<file path="src/rtl/mips150_pkg.sv">
// Shared encodings for the MIPS150 multiply/divide unit: op codes, FSM states
// and small op-decode helpers.
package mips150_pkg;

  localparam logic [1:0] OP_MULT  = 2'd0;
  localparam logic [1:0] OP_MULTU = 2'd1;
  localparam logic [1:0] OP_DIV   = 2'd2;
  localparam logic [1:0] OP_DIVU  = 2'd3;

  localparam logic [1:0] ST_IDLE = 2'd0;
  localparam logic [1:0] ST_RUN  = 2'd1;
  localparam logic [1:0] ST_FIX  = 2'd2;

  function automatic logic is_signed_op(input logic [1:0] op);
    return (op == OP_MULT) || (op == OP_DIV);
  endfunction

  function automatic logic is_div_op(input logic [1:0] op);
    return (op == OP_DIV) || (op == OP_DIVU);
  endfunction

endpackage

</file>
<file path="src/rtl/mips150_abs_neg.sv">
// Combinational conditional two's-complement negate; used both to take operand
// magnitudes and to restore result signs.
module mips150_abs_neg #(
  parameter int W = 32
) (
  input  logic         neg,
  input  logic [W-1:0] din,
  output logic [W-1:0] dout
);

  assign dout = neg ? (~din + W'(1)) : din;

endmodule

</file>
<file path="src/rtl/mips150_muldiv.sv">
// Iterative MULT/MULTU/DIV/DIVU unit with architectural HI/LO registers.
// Define MIPS150_MULDIV_EARLY_OUT_EN to finish multiplies once the multiplier is exhausted.
module mips150_muldiv
  import mips150_pkg::*;
#(
  parameter int WIDTH = 32
) (
  input  logic             clk,
  input  logic             rst,
  input  logic             start,
  input  logic [1:0]       op,
  input  logic [WIDTH-1:0] src_a,
  input  logic [WIDTH-1:0] src_b,
  input  logic             hi_we,
  input  logic             lo_we,
  input  logic [WIDTH-1:0] wr_data,
  output logic             busy,
  output logic             done,
  output logic [WIDTH-1:0] hi,
  output logic [WIDTH-1:0] lo
);

  localparam int CNT_W = $clog2(WIDTH);
  localparam logic [CNT_W-1:0] CNT_LAST = CNT_W'(WIDTH - 1);

  logic [1:0]         state_q, state_d;
  logic [CNT_W-1:0]   cnt_q, cnt_d;
  logic               is_div_q, is_div_d;
  logic               res_neg_q, res_neg_d;
  logic               rem_neg_q, rem_neg_d;
  logic               div0_q, div0_d;
  logic [2*WIDTH-1:0] acc_q, acc_d;
  logic [2*WIDTH-1:0] mcand_q, mcand_d;
  logic [WIDTH-1:0]   mplier_q, mplier_d;
  logic [WIDTH-1:0]   hi_q, hi_d;
  logic [WIDTH-1:0]   lo_q, lo_d;
  logic               done_q, done_d;

  logic [WIDTH-1:0]   mag_a, mag_b;
  logic [2*WIDTH-1:0] prod_fix;
  logic [WIDTH-1:0]   quo_fix, rem_fix;
  logic               op_signed;
  logic [WIDTH:0]     div_sh;
  logic [WIDTH-1:0]   div_trial;
  logic               div_ge;
  logic               early_out;

  assign op_signed = is_signed_op(op);

  mips150_abs_neg #(.W(WIDTH)) u_mag_a (
    .neg (op_signed & src_a[WIDTH-1]),
    .din (src_a),
    .dout(mag_a)
  );

  mips150_abs_neg #(.W(WIDTH)) u_mag_b (
    .neg (op_signed & src_b[WIDTH-1]),
    .din (src_b),
    .dout(mag_b)
  );

  mips150_abs_neg #(.W(2 * WIDTH)) u_fix_prod (
    .neg (res_neg_q),
    .din (acc_q),
    .dout(prod_fix)
  );

  // A zero divisor yields an all-ones quotient that must not be negated.
  mips150_abs_neg #(.W(WIDTH)) u_fix_quo (
    .neg (res_neg_q & ~div0_q),
    .din (acc_q[WIDTH-1:0]),
    .dout(quo_fix)
  );

  mips150_abs_neg #(.W(WIDTH)) u_fix_rem (
    .neg (rem_neg_q),
    .din (acc_q[2*WIDTH-1:WIDTH]),
    .dout(rem_fix)
  );

  // Restoring step: {remainder, dividend} shifts left; the true difference fits in WIDTH bits.
  assign div_sh    = acc_q[2*WIDTH-1:WIDTH-1];
  assign div_ge    = div_sh >= {1'b0, mcand_q[WIDTH-1:0]};
  assign div_trial = div_sh[WIDTH-1:0] - mcand_q[WIDTH-1:0];

`ifdef MIPS150_MULDIV_EARLY_OUT_EN
  assign early_out = ~is_div_q & (mplier_q[WIDTH-1:1] == '0);
`else
  assign early_out = 1'b0;
`endif

  // NOTE: every always_comb output gets a default first so no path infers a latch.
  always_comb begin
    state_d   = state_q;
    cnt_d     = cnt_q;
    is_div_d  = is_div_q;
    res_neg_d = res_neg_q;
    rem_neg_d = rem_neg_q;
    div0_d    = div0_q;
    acc_d     = acc_q;
    mcand_d   = mcand_q;
    mplier_d  = mplier_q;
    hi_d      = hi_q;
    lo_d      = lo_q;
    done_d    = 1'b0;

    case (state_q)
      ST_IDLE: begin
        if (start) begin
          state_d   = ST_RUN;
          cnt_d     = '0;
          is_div_d  = is_div_op(op);
          res_neg_d = op_signed & (src_a[WIDTH-1] ^ src_b[WIDTH-1]);
          rem_neg_d = op_signed & src_a[WIDTH-1];
          div0_d    = is_div_op(op) & (src_b == '0);
          if (is_div_op(op)) begin
            acc_d    = {{WIDTH{1'b0}}, mag_a};
            mcand_d  = {{WIDTH{1'b0}}, mag_b};
            mplier_d = '0;
          end else begin
            acc_d    = '0;
            mcand_d  = {{WIDTH{1'b0}}, mag_a};
            mplier_d = mag_b;
          end
        end else begin
          if (hi_we) hi_d = wr_data;
          if (lo_we) lo_d = wr_data;
        end
      end

      ST_RUN: begin
        cnt_d = cnt_q + CNT_W'(1);
        if (is_div_q) begin
          acc_d = div_ge ? {div_trial, acc_q[WIDTH-2:0], 1'b1}
                         : {acc_q[2*WIDTH-2:0], 1'b0};
        end else begin
          if (mplier_q[0]) acc_d = acc_q + mcand_q;
          mcand_d  = mcand_q << 1;
          mplier_d = mplier_q >> 1;
        end
        if ((cnt_q == CNT_LAST) || early_out) state_d = ST_FIX;
      end

      ST_FIX: begin
        state_d = ST_IDLE;
        done_d  = 1'b1;
        if (is_div_q) begin
          hi_d = rem_fix;
          lo_d = quo_fix;
        end else begin
          hi_d = prod_fix[2*WIDTH-1:WIDTH];
          lo_d = prod_fix[WIDTH-1:0];
        end
      end

      default: state_d = ST_IDLE;
    endcase
  end

  // NOTE: sequential state uses non-blocking assignments so all flops update together.
  always_ff @(posedge clk) begin
    if (rst) begin
      state_q   <= ST_IDLE;
      cnt_q     <= '0;
      is_div_q  <= 1'b0;
      res_neg_q <= 1'b0;
      rem_neg_q <= 1'b0;
      div0_q    <= 1'b0;
      acc_q     <= '0;
      mcand_q   <= '0;
      mplier_q  <= '0;
      hi_q      <= '0;
      lo_q      <= '0;
      done_q    <= 1'b0;
    end else begin
      state_q   <= state_d;
      cnt_q     <= cnt_d;
      is_div_q  <= is_div_d;
      res_neg_q <= res_neg_d;
      rem_neg_q <= rem_neg_d;
      div0_q    <= div0_d;
      acc_q     <= acc_d;
      mcand_q   <= mcand_d;
      mplier_q  <= mplier_d;
      hi_q      <= hi_d;
      lo_q      <= lo_d;
      done_q    <= done_d;
    end
  end

  assign busy = (state_q != ST_IDLE);
  assign done = done_q;
  assign hi   = hi_q;
  assign lo   = lo_q;

endmodule

</file>
<file path="config.mk">
export PLATFORM = ihp-sg13g2
export DESIGN_NAME = mips150_muldiv
export DESIGN_NICKNAME = d
export VERILOG_FILES = /design/src/rtl/mips150_pkg.sv /design/src/rtl/mips150_abs_neg.sv /design/src/rtl/mips150_muldiv.sv
export SDC_FILE = /design/constraint.sdc
export NUM_CORES = 1
export LEC_CHECK = 0
export BUFFER_PORTS_ARGS = -buffer_cell sg13g2_buf_2
export CAP_MARGIN = 0
export CORE_UTILIZATION = 30
export CTS_BUF_LIST = sg13g2_buf_8 sg13g2_buf_16
export CTS_CLUSTER_DIAMETER = 100
export DETAILED_ROUTE_END_ITERATION = 8
export SYNTH_ARGS = -nofsm -noshare
export SYNTH_HDL_FRONTEND = slang
export SYNTH_SLANG_ARGS = --single-unit
</file>
<file path="constraint.sdc">
create_clock -name clk -period 3.4 [get_ports clk]
set_input_delay 0.34 -clock clk [delete_from_list [all_inputs] [get_ports clk]]
set_output_delay 0.34 -clock clk [all_outputs]
set_load 0.01 [all_outputs]
</file>
==> results of run 1 <==
[report_power, final]
group | internal, mW | switching [mW]
registers | 3.97 | 0.126
logic | 0.497 | 0.863
clock network | 1.80 | 0.945
total | 6.27 | 1.93
[per-layer routing]
layer | up-vias | GRT usage [%] | part of all wire [%]
Metal1 | 10422 | - | -
Metal2 | 9301 | 15.8 | 41
Metal3 | 506 | 16.7 | 55
Metal4 | 30 | 0.0282 | 2.7
Metal5 | - | 0.131 | 0.69
[state kept, by name, indices dropped and copies added (netlist names)]
signal,cells
done,1
div0_q,1
lo,32
state_q,2
acc_q,64
is_div_q,1
res_neg_q,1
mplier_q,32
mcand_q,64
hi,32
cnt_q,5
rem_neg_q,1
[final cells by class]
type | instances | share of cell area (%)
Inverter | 100 | 1.32
Multi-Input combinational cell | 2169 | 52.8
Timing Repair Buffer | 466 | 9.00
Clock buffer | 42 | 4.61
Sequential cell | 236 | 28.0
Clock inverter | 4 | 0.0659
Tie cell | 236 | 4.15
[cells in the mapped netlist, drive strengths merged (36+ instances only)]
cell	instances	share of area, %
nor2	402	7.9
buf	363	7.7
o21ai	271	6.7
nand2	242	4.8
dfrbpq	236	31
a21oi	214	5.3
xnor2	201	7.9
nor3	126	3.1
a221oi	123	4.9
a22oi	104	3.1
inv	100	1.5
xor2	96	3.8
nand2b	61	1.5
a21o	52	1.8
nor2b	44	1.1
nand3	40	0.99
and2	36	0.89
or2	36	0.89
[timing repair]
| action | CTS | global route |
|---|---|---|
| hold buffers | 0 | 0 |
| endpoints found under the setup margin | 0 | 5 |
| setup buffers | 0 | 3 |
| endpoints found under the hold margin | 0 | 0 |
| gates resized for setup | 0 | 1 |
[logic make-up (layout without fill, tap and decap cells)]
logic type	count (synthesis)	in the layout
and+or+nand+nor	1075	1075
xor gates and xnor gates	297	297
muxes	33	33
buffers and inverters	463	612
other	1	236
DFF	236	236
AOI/OAI and AO/OA	764	764
[critical path, cell delays in order, from the launching register on]
cell,delay (ps)
dfrbpq_1,210
or4_1,290
nor4_2,210
nand4_1,230
nor4_2,200
nand4_1,200
nor4_2,260
a21oi_2,150
or3_1,190
or3_1,160
or3_1,180
or4_1,210
or2_1,150
o21ai_1,110
xnor2_1,90
a221oi_1,150
nor2_1,50
[metrics by stage]
step	cell area (sq um)	worst slack, ps	std cells	hold slack (ps)
floorplan	38500	282	3104	274
global placement	39300	200	3204	287
detailed placement	39300	163	3204	288
CTS	41300	176	3250	198
global route	41300	1.29	3253	231
finish	41300	265	3253	272
[final timing paths]
path,start,to
min,wr_data[17],hi[17]
max reg2reg,acc_q[1],hi[30]
max,acc_q[1],hi[30]
min reg2reg,hi[0],hi[0]
==> flow_summary_export.csv, run 1 <==
group,metric,value,unit
synthesis,synth_comb_area_leader,"simple AND/OR/NAND/NOR gates",
clock_network,cts_buffers,40,
finish,final_cell_mix,"nor2_1 (402), buf_1 (292), o21ai_1 (271), nand2_1 (242)",
timing,max_freq,0.319,GHz
synthesis,ys_seq_area_share,31.4,%
floorplanning,well_tap_count,0,
place,dpl.hpwl,79.5,mm
floorplanning,die_h,385,um
worst_setup_path,r2r_setup_slack,260,ps
timing,worst-slew-pin-transition,589,ps
power,p_leak,5170,nW
drt,ant_nets,0,
finish,nets,3352,
timing,setup_tns,0,ps
drt,route.detailed.drc,0,
timing,hold_viol_final,0,
synthesis,synth-simple-area-share,24.3,%
clock_network,root_buffer,"buf_16",
floorplanning,die_area,0.148,sq mm
floorplanning,std_cell_rows,92,
worst_setup_path,crit_type,"reg2reg",
finish,drive_above_1_share,6.98,%
floorplanning,initial_core_util,30.3,%
drt,dr.pass1.iters,6,
drt,wl_per_cell,29.4,um
timing,skew,13.7,ps
finish,register_area,0.0116,sq mm
hold_path,whs_path_depth,3,
synthesis,ys_ff_latch,236,
finish,layout_commonest_cell,"nor2_1",
worst_setup_path,required,3550,ps
timing,finalCriticalPeriod,3140,ps
clock_network,h-tree-depth,3,
worst_setup_path,cp-end-kind,"flop",
place,gp_congestion,0.518,
timing,finalSetupViolCount,0,
synthesis,syn_area_per_cell,12.8,sq um
synthesis,post_synth_mux_area_share,1.63,%
finish,nFillCells,8059,
drt,wl_metal3,53.0,mm
grt,grt_max_degree,9,
grt,grt_pass1_wl,143,mm
floorplanning,design.portCount,169,
power,power_density,199,mW/mm^2
worst_setup_path,arrival,3280,ps
worst_setup_path,ff2ff_path_depth,16,
grt,antenna_found_initial,0,
synthesis,yosys_warnings,1,
timing,timing.final.crit_share,92.2,%
clock_network,cts.sinks,236,
drt,dr_wl_metal4,2.63,mm
job,cap_violations,0,
worst_setup_path,crit_fanout,5,
floorplanning,core,0.122,sq mm
synthesis,synth_compound_area_share,21.7,%
drt,wl_metal2,39.5,mm
timing,drv_fanout,0,
grt,grt_pass1_vias,20612,
grt,grt_use_total,8.22,%
clock_network,cts_tree,"done",
synthesis,syn_inst,2869,
drt,via_count,20259,
clock_network,clock_path_buffers,3,
worst_setup_path,cp-start-kind,"flop",
place,io_buffers,168,
hold_path,min_path_type,"in2reg",
timing,slew_headroom,76.5,%
floorplanning,die_w,385,um
synthesis,synthesis.area,0.0368,sq mm
power,ir_drop,9210,uV
clock_network,clk_pin_slew_worst_paths,30,ps
run_status,status,"finished, final reports clean",
finish,postLayoutCoreUtil,34.0,%
clock_network,worstSkewPairLatency,270,ps
drt,totalWireLength,95.8,mm
drt,first_iter_violations,1050,
power,power,8.21,mW
drt,vias_per_cell,6.23,
finish,antenna_cells,0,
synthesis,synth_xor_area_share,11.7,%
grt,grt-ovfl-total,0,
finish,area_growth,12.3,%
synthesis,synth_cell_types,32,
timing,rsz0062_at_grt,"false",
finish,multiInputGateArea,0.0218,sq mm
timing,drv_slew,0,
synthesis,synth_flop_cell,"dfrbpq_1",
(Power assumes the default switching activity.)
==> inputs of run 2 (changes only) <==
Settings changed: CORE_ASPECT_RATIO set to 1.2, CTS_CLUSTER_SIZE set to 8.
==> flow_summary_export.csv, run 2 (synthesized netlist as in run 1, its figures left out) <==
group,metric,value,unit
run_status,status,"finished, final reports clean",
drt,totalWireLength,94.9,mm
timing,max_freq,0.319,GHz
timing,drv_slew,0,
floorplanning,design.portCount,169,
hold_path,hp-start,"wr_data[17]",
finish,postLayoutCoreUtil,33.9,%
clock_network,cts_tree,"done",
floorplanning,std_cell_rows,101,
floorplanning,die_h,418,um
worst_setup_path,crit_fanout,5,
power,power,8.19,mW
clock_network,clk_pin_slew_worst_paths,30,ps
floorplanning,initial_core_util,30.2,%
job,cap_violations,0,
floorplanning,die_area,0.148,sq mm
timing,skew,12.7,ps
place,dpl.hpwl,78.6,mm
timing,timing.final.crit_share,92.1,%
hold_path,whs_path_depth,3,
timing,hold_viol_final,0,
finish,drive_above_1_share,7.13,%
hold_path,min_to,"hi[17]",
grt,antenna_found_initial,0,
clock_network,clock_path_buffers,3,
timing,finalSetupViolCount,0,
finish,reg.largest.list,"acc_q: 64 flops, mcand_q: 64 flops",
worst_setup_path,rr_endpoint,"hi[30]",
place,io_buffers,168,
timing,slew_headroom,79.7,%
grt,grt_max_degree,9,
place,placed_cells,3206,
grt,grt-ovfl-total,0,
power,p_leak,5180,nW
drt,ant_nets,0,
finish,antenna_cells,0,
clock_network,root_buffer,"buf_16",
grt,grt_pass1_wl,141,mm
worst_setup_path,required,3550,ps
grt,grt_pass1_vias,20310,
hold_path,min_path_type,"in2reg",
worst_setup_path,rr_startpoint,"acc_q[1]",
worst_setup_path,crit_type,"reg2reg",
power,ir_drop,7080,uV
finish,area_growth,12.4,%
timing,setup_tns,0,ps
place,gp_congestion,0.534,
timing,finalCriticalPeriod,3130,ps
drt,route.detailed.drc,0,
clock_network,worstSkewPairLatency,280,ps
floorplanning,well_tap_count,0,
place,preCtsSetupSlack,148,ps
timing,fin_ws,270,ps
clock_network,cts_buffers,40,
worst_setup_path,arrival,3280,ps
finish,layout_commonest_cell,"nor2_1",
drt,via_count,20241,
grt,grt_use_total,8.13,%
drt,dr.pass1.iters,8,
clock_network,cts_hold_buf,0,
worst_setup_path,ff2ff_path_depth,17,
drt,wl_per_cell,29.1,um
floorplanning,die_w,355,um
worst_setup_path,cp-start-kind,"flop",
floorplanning,core,0.122,sq mm
worst_setup_path,cp-end-kind,"flop",
drt,first_iter_violations,1083,
power,power_density,198,mW/mm^2
timing,rsz0062_at_grt,"false",
drt,vias_per_cell,6.22,
clock_network,h-tree-depth,3,
timing,worst-slew-pin-transition,509,ps
worst_setup_path,r2r_setup_slack,270,ps
finish,nets,3354,
finish,final_cell_mix,"nor2_1 (402), buf_1 (291), o21ai_1 (271), nand2_1 (242)",
clock_network,cts.sinks,236,
finish,nFillCells,8154,
timing,drv_fanout,0,
finish,fin_cells,3256,
==> run 2: cell type report <==
cell class / count / area, sq um / area share, %
flip-flops and latches: 236 / 11600 / 28.0
repair buffers: 468 / 3750 / 9.07
multi-input cells: 2169 / 21800 / 52.8
inverters: 100 / 544 / 1.32
clock buffers: 43 / 1910 / 4.62
tie cells: 236 / 1710 / 4.15
clock inverters: 4 / 25.4 / 0.0615
==> run 2: how the worst max path moves through the flow <==
stage / startpoint / endpoint / slack, ps / cells after the start
floorplan: acc_q[0] / hi[30] / 280 / 25
global placement: acc_q[1] / hi[30] / 200 / 16
detailed placement: acc_q[1] / hi[31] / 150 / 16
CTS: acc_q[1] / hi[31] / 140 / 16
global route: acc_q[1] / hi[30] / 20 / 17
finish: acc_q[1] / hi[30] / 270 / 17
==> run 2: repair_timing <==
item	CTS	global route
setup buffers	0	3
setup endpoints to repair	0	6
gates resized for setup	0	1
==> run 2: metal layers <==
metal	track usage (%)	routed length [um]	up-vias
Metal5	0.122	495	-
Metal4	0.283	3230	21
Metal3	15.3	49200	501
Metal2	16.8	41900	9274
Metal1	-	-	10445
==> run 2: critical path: stages (launching register included) <==
cell and delay [ps]:
dfrbpq_1 210, or4_1 270, nor4_2 170, nand4_1 140, buf_2 120, nor4_2 200
nand4_1 210, nor4_2 240, a21oi_2 150, or3_1 200, or3_1 170, or3_1 190
or4_1 210, or2_1 150, o21ai_1 130, xnor2_1 80, a221oi_1 130, nor2_1 50
==> run 2: through the flow <==
stage | area (sq um) | hold WS (ps)
after CTS | 41300 | 198
after global routing | 41300 | 219
after global placement | 39400 | 285
after floorplan | 38500 | 274
after detailed placement | 39400 | 290
final | 41300 | 260
==> run 2: power by group <==
group,total [mW],switching (mW),internal [mW]
clock network,2.75,0.938,1.80
logic,1.35,0.851,0.497
registers,4.09,0.123,3.97
total,8.19,1.91,6.27
